$ cat src/rtl/cmp_arb_pkg.sv
// Shared types and widths for the round-robin comparator arbiter.
// Holds the FSM state encoding and the datapath/counter widths.
// Imported by cmp_arbiter and mag_cmp4.
package cmp_arb_pkg;

    typedef enum logic [1:0] {
        IDLE = 2'd0,
        CMP  = 2'd1,
        RSP  = 2'd2
    } state_t;

    localparam int CW = 4;   // comparator operand width
    localparam int SW = 16;  // statistics counter width

endpackage

$ cat src/rtl/mag_cmp4.sv
// Unsigned 4-bit magnitude comparator producing one-hot gt/lt/eq.
// Latency: purely combinational.
// Backpressure: none; output follows inputs.
module mag_cmp4
    import cmp_arb_pkg::*;
(
    input  logic [CW-1:0] a,
    input  logic [CW-1:0] b,
    output logic          gt,
    output logic          lt,
    output logic          eq
);

    // exactly one flag is high for any operand pair
    always_comb begin
        gt = (a > b);
        lt = (a < b);
        eq = (a == b);
    end

endmodule

$ cat src/rtl/cmp_arbiter.sv
// Round-robin scheduler sharing one 4-bit comparator among NREQ requesters.
// Latency: grant in cycle N, registered result valid from cycle N+2; 3-cycle grant spacing.
// Backpressure: rsp_ready low holds the result in RSP; no grants until the handshake.
// Optional statistics counters (done_cnt, eq_cnt) are enabled by defining CMP_ARB_STATS_EN.
module cmp_arbiter
    import cmp_arb_pkg::*;
#(
    parameter int NREQ = 4,
    parameter int IDW  = 3
)(
    input  logic               clk,
    input  logic               rst,
    input  logic [NREQ-1:0]    req_valid,
    input  logic [CW*NREQ-1:0] req_a,
    input  logic [CW*NREQ-1:0] req_b,
    output logic [NREQ-1:0]    req_ready,
    output logic               rsp_valid,
    input  logic               rsp_ready,
    output logic [IDW-1:0]     rsp_id,
    output logic               rsp_gt,
    output logic               rsp_lt,
    output logic               rsp_eq
`ifdef CMP_ARB_STATS_EN
    ,
    output logic [SW-1:0]      done_cnt,
    output logic [SW-1:0]      eq_cnt
`endif
);

    // First valid lane at or after ptr, wrapping; MSB of the result flags "found".
    function automatic logic [IDW:0] rr_pick(input logic [NREQ-1:0] vld,
                                             input logic [IDW-1:0]  ptr);
        logic [IDW-1:0] hi;
        logic [IDW-1:0] lo;
        logic           hi_found;
        logic           lo_found;
        hi       = '0;
        lo       = '0;
        hi_found = 1'b0;
        lo_found = 1'b0;
        // descending scan so the lowest qualifying index is written last
        for (int i = NREQ - 1; i >= 0; i--) begin
            if (vld[i]) begin
                lo       = IDW'(i);
                lo_found = 1'b1;
                if (IDW'(i) >= ptr) begin
                    hi       = IDW'(i);
                    hi_found = 1'b1;
                end
            end
        end
        return hi_found ? {1'b1, hi} : {lo_found, lo};
    endfunction

    state_t          state_q, state_d;
    logic [IDW-1:0]  ptr_q, ptr_d;
    logic [CW-1:0]   a_q, a_d;
    logic [CW-1:0]   b_q, b_d;
    logic [IDW-1:0]  id_q, id_d;
    logic            rsp_valid_q, rsp_valid_d;
    logic [IDW-1:0]  rsp_id_q, rsp_id_d;
    logic            rsp_gt_q, rsp_gt_d;
    logic            rsp_lt_q, rsp_lt_d;
    logic            rsp_eq_q, rsp_eq_d;

    logic [IDW:0]    pick;
    logic [IDW-1:0]  win;
    logic            grant;
    logic [CW-1:0]   a_sel;
    logic [CW-1:0]   b_sel;
    logic            cmp_gt, cmp_lt, cmp_eq;

    mag_cmp4 u_cmp (
        .a  (a_q),
        .b  (b_q),
        .gt (cmp_gt),
        .lt (cmp_lt),
        .eq (cmp_eq)
    );

    // Grant decision and operand mux; req_ready is only ever high in IDLE
    always_comb begin
        pick      = rr_pick(req_valid, ptr_q);
        win       = pick[IDW-1:0];
        grant     = pick[IDW] && (state_q == IDLE) && !rst;
        req_ready = grant ? (NREQ'(1) << win) : '0;
        a_sel     = '0;
        b_sel     = '0;
        for (int i = 0; i < NREQ; i++) begin
            if (win == IDW'(i)) begin
                a_sel = req_a[i*CW +: CW];
                b_sel = req_b[i*CW +: CW];
            end
        end
    end

    // FSM next-state and registered response computation
    always_comb begin
        state_d     = state_q;
        ptr_d       = ptr_q;
        a_d         = a_q;
        b_d         = b_q;
        id_d        = id_q;
        rsp_valid_d = rsp_valid_q;
        rsp_id_d    = rsp_id_q;
        rsp_gt_d    = rsp_gt_q;
        rsp_lt_d    = rsp_lt_q;
        rsp_eq_d    = rsp_eq_q;
        case (state_q)
            IDLE: begin
                if (grant) begin
                    a_d     = a_sel;
                    b_d     = b_sel;
                    id_d    = win;
                    ptr_d   = (win == IDW'(NREQ - 1)) ? '0 : win + 1'b1;
                    state_d = CMP;
                end
            end
            CMP: begin
                rsp_gt_d    = cmp_gt;
                rsp_lt_d    = cmp_lt;
                rsp_eq_d    = cmp_eq;
                rsp_id_d    = id_q;
                rsp_valid_d = 1'b1;
                state_d     = RSP;
            end
            RSP: begin
                if (rsp_ready) begin
                    rsp_valid_d = 1'b0;
                    state_d     = IDLE;
                end
            end
            default: state_d = IDLE;
        endcase
    end

    // State registers with synchronous reset
    always_ff @(posedge clk) begin
        if (rst) begin
            state_q     <= IDLE;
            ptr_q       <= '0;
            a_q         <= '0;
            b_q         <= '0;
            id_q        <= '0;
            rsp_valid_q <= 1'b0;
            rsp_id_q    <= '0;
            rsp_gt_q    <= 1'b0;
            rsp_lt_q    <= 1'b0;
            rsp_eq_q    <= 1'b0;
        end else begin
            state_q     <= state_d;
            ptr_q       <= ptr_d;
            a_q         <= a_d;
            b_q         <= b_d;
            id_q        <= id_d;
            rsp_valid_q <= rsp_valid_d;
            rsp_id_q    <= rsp_id_d;
            rsp_gt_q    <= rsp_gt_d;
            rsp_lt_q    <= rsp_lt_d;
            rsp_eq_q    <= rsp_eq_d;
        end
    end

    assign rsp_valid = rsp_valid_q;
    assign rsp_id    = rsp_id_q;
    assign rsp_gt    = rsp_gt_q;
    assign rsp_lt    = rsp_lt_q;
    assign rsp_eq    = rsp_eq_q;

`ifdef CMP_ARB_STATS_EN
    logic [SW-1:0] done_cnt_q, done_cnt_d;
    logic [SW-1:0] eq_cnt_q, eq_cnt_d;
    logic          hs;

    // Saturating handshake counters
    always_comb begin
        hs         = rsp_valid_q && rsp_ready;
        done_cnt_d = done_cnt_q;
        eq_cnt_d   = eq_cnt_q;
        if (hs && (done_cnt_q != '1)) begin
            done_cnt_d = done_cnt_q + 1'b1;
        end
        if (hs && rsp_eq_q && (eq_cnt_q != '1)) begin
            eq_cnt_d = eq_cnt_q + 1'b1;
        end
    end

    // Counter registers
    always_ff @(posedge clk) begin
        if (rst) begin
            done_cnt_q <= '0;
            eq_cnt_q   <= '0;
        end else begin
            done_cnt_q <= done_cnt_d;
            eq_cnt_q   <= eq_cnt_d;
        end
    end

    assign done_cnt = done_cnt_q;
    assign eq_cnt   = eq_cnt_q;
`endif

endmodule

$ cat config.mk
export PLATFORM = ihp-sg13g2
export DESIGN_NAME = cmp_arbiter
export DESIGN_NICKNAME = d
export VERILOG_FILES = /design/src/rtl/cmp_arb_pkg.sv /design/src/rtl/mag_cmp4.sv /design/src/rtl/cmp_arbiter.sv
export SDC_FILE = /design/constraint.sdc
export NUM_CORES = 1
export LEC_CHECK = 0
export BUFFER_PORTS_ARGS = -buffer_cell sg13g2_buf_2
export CELL_PAD_IN_SITES_DETAIL_PLACEMENT = 1
export CELL_PAD_IN_SITES_GLOBAL_PLACEMENT = 1
export CORE_MARGIN = 30
export CORE_UTILIZATION = 35
export DETAILED_ROUTE_END_ITERATION = 7
export PLACE_DENSITY_LB_ADDON = 0.08
export SLEW_MARGIN = 20
export SYNTH_ARGS = -nofsm -noshare
export SYNTH_HDL_FRONTEND = slang
export SYNTH_SLANG_ARGS = --single-unit
$ cat constraint.sdc
create_clock -name clk -period 1.3 [get_ports clk]
set_input_delay 0.195 -clock clk [delete_from_list [all_inputs] [get_ports clk]]
set_output_delay 0.195 -clock clk [all_outputs]
set_load 0.05 [all_outputs]
==> flow_summary.ini, run 1 <==
[synthesis]
ys_top_cells_by_area = sg13g2_dfrbpq_1, sg13g2_nor4_2, sg13g2_a21oi_1
postSynthCellCount = 170
synth.cell_area_sq_mm = 0.00259
syn_area_per_cell_sq_um = 15.2
yosys.area.top_type = sg13g2_dfrbpq_1
yosysWarnings = 1
synth_sequential_area_ratio_pct = 37.9
ys_ff_latch = 20
synth.top_cell.area_share_pct = 37.9
synth_cell_types = 31

[route]
drcViolationCount = 0
antenna_violating_nets_post_route = 0
detail_route.vias_per_cell = 5.43
routed_wirelength_um = 7310
via_count = 1411
drt-initial-drc-count = 65
drtPass1Iterations = 4
wl_per_cell_um = 28.1

[sta]
final-setup-viol-count = 0
worst_slew_pin_slew_ns = 0.224
max_fanout_violation_count = 0
timing.slew.headroom_pct = 91.1
setup_repair_after_global_routing_missed_its_margin = yes
finalMaxSlewViolations = 0
timing.fmax_mhz = 771
period_minus_slack_ns = 1.30
finClkSkew_ns = 0.00439
layout_worst_path_cycle_share_pct = 99.8
final_hold_viol_count = 0
setup_ws_ns = 0.00257

[place]
place_hpwl_um = 6120
placement.cell_area_sq_mm = 0.00320
pre_cts_ws_ns = -0.0575
place.gp.congestion = 0.541
io_buffers = 48

[clock_network]
cts_hold_repair.buffers = 0
clock_tree.root_cell = sg13g2_buf_4
clk_pin_slew_worst_paths_ns = 0.04
clkSinkCount = 20
tritoncts_clock_tree = done
cts_buffer_depth = 2
cts_htree_levels = 2
worstSkewPairLatency_ns = 0.18
cts-buffers-inserted = 5

[floorplanning]
floorplan.die.width_um = 146
rows = 22
ioPinCount = 50
placeable_area_sq_mm = 0.00711
initial_utilization_pct = 36.4
well_tap_count = 0
die_height_um = 146
dieArea_sq_mm = 0.0213

[grt]
grt_pass1_vias = 1543
grt.total_usage_pct = 4.49
initial_antenna_violation_count = 0
grt_pass1_wl_um = 10800
global_route.overflow_total = 0
grt_max_degree = 9

[status]
run_status = completed

[critical_path]
critPathTopFamily = simple AND/OR/NAND/NOR gates
regToRegStartpoint = ptr_q[1]
depth_of_the_worst_register_to_register_path = 8
critical_path_buf_inv_count = 3
r2r_setup_slack_ns = 0.003
worstSetupStartpointType = register
slowest_delay_ns = 0.23
worst_setup_path_end_kind = register
crit_path_top_delay_cell = sg13g2_dfrbpq_2
critical_path_class = register to register
worstPathRequired_ns = 1.36
crit_arrival_ns = 1.36
crit_path_depth = 8
crit_path_cell_trace = mux2_1, nand2_1, nand4_1, buf_2, buf_1, buf_8, nor3_1, nor4_2
rr_endpoint = b_q[1]
critical_path_peak_fanout = 8

[cells_and_area]
most_common_cell_after_layout_fill_and_taps_aside = sg13g2_buf_2
antenna-diode-count = 0
most-common-layout-cells = sg13g2_buf_2, sg13g2_tiehi, sg13g2_buf_1, sg13g2_dfrbpq_1
layout.area.seq_sq_um = 987
multiInputGateArea_sq_mm = 0.00143
final_design_area_no_fill_sq_mm = 0.00351
nNetsFinal = 301
drive_gt1_share_pct = 37.7
filler_cell_count = 521
synthToLayoutAreaGrowth_pct = 35.6

[worst_hold_path]
worstHoldEndpoint = rsp_valid
start_point_of_the_worst_hold_path = rsp_ready
min_delay_path_depth = 2
min_path_type = primary input to register

[power_and_ir_drop]
power.density_mw_per_mm2 = 483
leakage_nw = 216
worst_ir_drop_vdd_v = 0.00325

[flow_run]
maxCapViolations = 0
[timing repair]
item                       4_1_cts  5_1_grt
setup buffers                    5        4
resized for setup                9       19
setup endpoints to repair        5       11
pin swaps                        3        3
[metal layers]
layer   part of all wire, %  wire [um]  global-route usage [%]
Metal3                   43       3160                    7.27
Metal2                   56       4100                    11.1
Metal4                 0.68         50                       0
Metal5                    0          0                       0
[synthesized netlist by cell type]
cell             instances
sg13g2_a21o_1            3
sg13g2_a21oi_1          15
sg13g2_a221oi_1          3
sg13g2_a22oi_1           1
sg13g2_and2_1            4
sg13g2_and3_1            9
sg13g2_buf_1             4
sg13g2_buf_2             2
sg13g2_buf_4             3
sg13g2_buf_8             3
sg13g2_dfrbpq_1         20
sg13g2_inv_1            15
sg13g2_inv_2             1
sg13g2_mux2_1            1
sg13g2_mux4_1            1
sg13g2_nand2_1          11
sg13g2_nand2_2           1
sg13g2_nand2b_1          7
sg13g2_nand4_1           1
sg13g2_nor2_1            6
sg13g2_nor2b_1           7
sg13g2_nor3_1            9
sg13g2_nor3_2            6
sg13g2_nor4_1            9
sg13g2_nor4_2            7
sg13g2_o21ai_1          13
sg13g2_or4_1             1
sg13g2_tiehi             1
sg13g2_tielo             1
sg13g2_xnor2_1           1
sg13g2_xor2_1            4
[state kept, by name, indices dropped and copies added, names as in the netlist]
register	flops
rsp_valid	1
b_q	4
rsp_gt	1
rsp_id	2
rsp_lt	1
a_q	4
state_q	2
ptr_q	2
id_q	2
rsp_eq	1
[layout make-up]
type                            count  share of cell area [%]
Clock buffer                        5                    2.07
Timing Repair Buffer               78                    22.1
Sequential cell                    20                    28.1
Multi-Input combinational cell    120                    40.8
Tie cell                           21                    4.35
Inverter                           16                    2.53
[power by group]
part	total (mW)	internal (mW)	switching, mW
clock	0.272	0.141	0.131
sequential	0.954	0.918	0.0356
combinational	0.468	0.212	0.256
total	1.69	1.27	0.422
[worst max path at each step]
stage	end	start
final	b_q[1]	ptr_q[1]
after global routing	req_ready[3]	state_q[1]
after CTS	req_ready[1]	state_q[1]
after detailed placement	a_q[3]	req_valid[1]
after global placement	a_q[0]	req_valid[1]
after floorplan	req_ready[1]	req_valid[3]
[metrics by stage]
stage | total power [mW] | instances | setup TNS (ns) | hold WS, ns | util (%)
floorplan | 1.24 | 189 | 0 | 0.273 | -
global placement | 1.36 | 246 | 0 | 0.282 | 45.0
detailed placement | 1.38 | 246 | -0.0902 | 0.290 | 45.0
CTS | 1.67 | 256 | -0.0241 | 0.173 | 47.1
global route | 1.77 | 260 | -0.335 | 0.172 | 49.4
finish | 1.69 | 260 | 0 | 0.184 | 49.4
[cells by family (layout without fill, tap and decap cells)]
group,after synthesis,after routing,synth area share [%]
XOR/XNOR,5,5,2.81
flip-flops,20,20,37.9
AND/OR/NAND/NOR,78,78,33.5
buffers and inverters,28,99,9.68
multiplexers,2,2,2.17
other,2,21,0.561
AO/OA/AOI/OAI,35,35,13.4
Power figures use the tool's default switching activity.
==> run 2, diff against run 1 <==
==> constraint.sdc (replaced) <==
create_clock -name clk -period 1.3 [get_ports clk]
set_input_delay 0 -clock clk [delete_from_list [all_inputs] [get_ports clk]]
set_output_delay 0 -clock clk [all_outputs]
set_load 0.05 [all_outputs]
==> flow_summary.ini, run 2 (same netlist as run 1, synthesis figures left out) <==
[critical_path]
crit_arrival_ns = 1.29
timing.critical_path.from = ptr_q[1]
worstPathRequired_ns = 1.37
critical_path_peak_fanout = 8
critical_path_class = register to register
worstSetupStartpointType = register
regToRegStartpoint = ptr_q[1]
depth_of_the_worst_register_to_register_path = 7
worst_setup_path_end_kind = register

[worst_hold_path]
min_path_type = primary input to register
min_delay_path_depth = 3
start_point_of_the_worst_hold_path = req_a[7]

[sta]
period_minus_slack_ns = 1.22
finClkSkew_ns = 0.00626
finalMaxSlewViolations = 0
worst_slew_pin_slew_ns = 0.205
timing.fmax_mhz = 822
final_hold_viol_count = 0
layout_worst_path_cycle_share_pct = 93.6
setup_ws_ns = 0.0835
fin_setup_tns_ns = 0
final-setup-viol-count = 0
setup_repair_after_global_routing_missed_its_margin = no
timing.slew.headroom_pct = 91.8
max_fanout_violation_count = 0
holdWs_ns = 0.0401

[grt]
grt_pass1_vias = 1546
grt.total_usage_pct = 4.56
grt_pass1_wl_um = 10800
global_route.overflow_total = 0
initial_antenna_violation_count = 0
grt_max_degree = 9

[cells_and_area]
nNetsFinal = 301
biggestRegsByFlops = a_q (4), b_q (4)
most-common-layout-cells = sg13g2_buf_2, sg13g2_tiehi, sg13g2_dfrbpq_1, sg13g2_buf_1
postLayoutCoreUtil_pct = 47.8
stdcell_count = 260
filler_cell_count = 532
antenna-diode-count = 0
synthToLayoutAreaGrowth_pct = 31.2
most_common_cell_after_layout_fill_and_taps_aside = sg13g2_buf_2
drive_gt1_share_pct = 31.9
final_design_area_no_fill_sq_mm = 0.00339

[clock_network]
worstSkewPairLatency_ns = 0.19
cts-buffers-inserted = 5
clock_tree.root_cell = sg13g2_buf_4
clk_pin_slew_worst_paths_ns = 0.05
tritoncts_clock_tree = done
clkSinkCount = 20
cts_htree_levels = 2
cts_buffer_depth = 2

[route]
detail_route.wirelength.metal2_um = 3780
antenna_violating_nets_post_route = 0
metal3RoutedLength_um = 3230
wl_per_cell_um = 27.2
routed-wl-metal4_um = 67
drcViolationCount = 0
routed_wirelength_um = 7080
drtPass1Iterations = 4
detail_route.vias_per_cell = 5.45
drt-initial-drc-count = 92
via_count = 1416

[place]
dp.cells = 246
place_hpwl_um = 5930
placement.cell_area_sq_mm = 0.00317
pre_cts_ws_ns = -0.0544
place.gp.congestion = 0.560
io_buffers = 48

[flow_run]
maxCapViolations = 0

[power_and_ir_drop]
finalPower_mw = 1.66
p_clk_share_pct = 17.0
power.internal_mw = 1.25
worst_ir_drop_vdd_v = 0.00312
pwr-share-seq_pct = 57.1
power.switching_uw = 416
combPwrFrac_pct = 25.9
switching_share_pct = 25.0
power.density_mw_per_mm2 = 490
leakage_nw = 220

[floorplanning]
initial_utilization_pct = 36.4
well_tap_count = 0
floorplan.die.width_um = 146
die_height_um = 146
placeable_area_sq_mm = 0.00711
ioPinCount = 50
dieArea_sq_mm = 0.0213
rows = 22

[status]
run_status = completed
[run 2: cell types whose count changed in the layout (fill, tap and decap cells not counted), sizes merged]
cell         delta
dlygate4sd3     +2
buf             -2
[run 2: path summary, 6_finish.rpt]
path	endpoint	slack [ns]
max	a_q[0]	0.08
max reg2reg	a_q[0]	0.08
min	a_q[3]	0.04
min reg2reg	rsp_gt	0.30
[run 2: worst max-delay path, cell delays in order, from the launching register on]
cell and delay, ns:
sg13g2_dfrbpq_2 0.22, sg13g2_inv_1 0.05, sg13g2_a221oi_1 0.14, sg13g2_buf_2 0.15, sg13g2_buf_1 0.16, sg13g2_a21oi_1 0.11
sg13g2_nor4_2 0.18, sg13g2_nor4_2 0.08
[run 2: per-layer routing]
metal	part of all wire, %	GRT usage [%]	vias up
Metal3	46	7.64	10
Metal5	0	0	-
Metal2	53	11.0	636
Metal4	0.95	0	0
Metal1	-	-	770
[run 2: final cells by class]
type                       instances  area (sq um)  share of cell area [%]
inverter                          16          88.9                    2.62
clock buffer                       5          72.6                    2.14
multi-input combinational        120          1380                    40.7
timing repair buffer              78           719                    21.2
tie                               21           152                    4.49
sequential                        20           982                    28.9
[run 2: power by group through the flow]
stage          Sequential [mW]  Combinational [mW]  Clock (mW)
6_report                 0.949               0.430       0.283
5_1_grt                  0.955               0.472       0.322
4_1_cts                  0.949               0.419       0.294
3_5_place_dp             0.959               0.406           0
3_3_place_gp             0.956               0.396           0
2_1_floorplan            0.976               0.269           0
[run 2: what timing repair did]
action,4_1_cts,5_1_grt
endpoints found under the setup margin,7,13
hold endpoints to repair,2,0
setup buffers,2,5
hold buffers,2,0
gates resized for setup,4,9
pin swaps,1,2
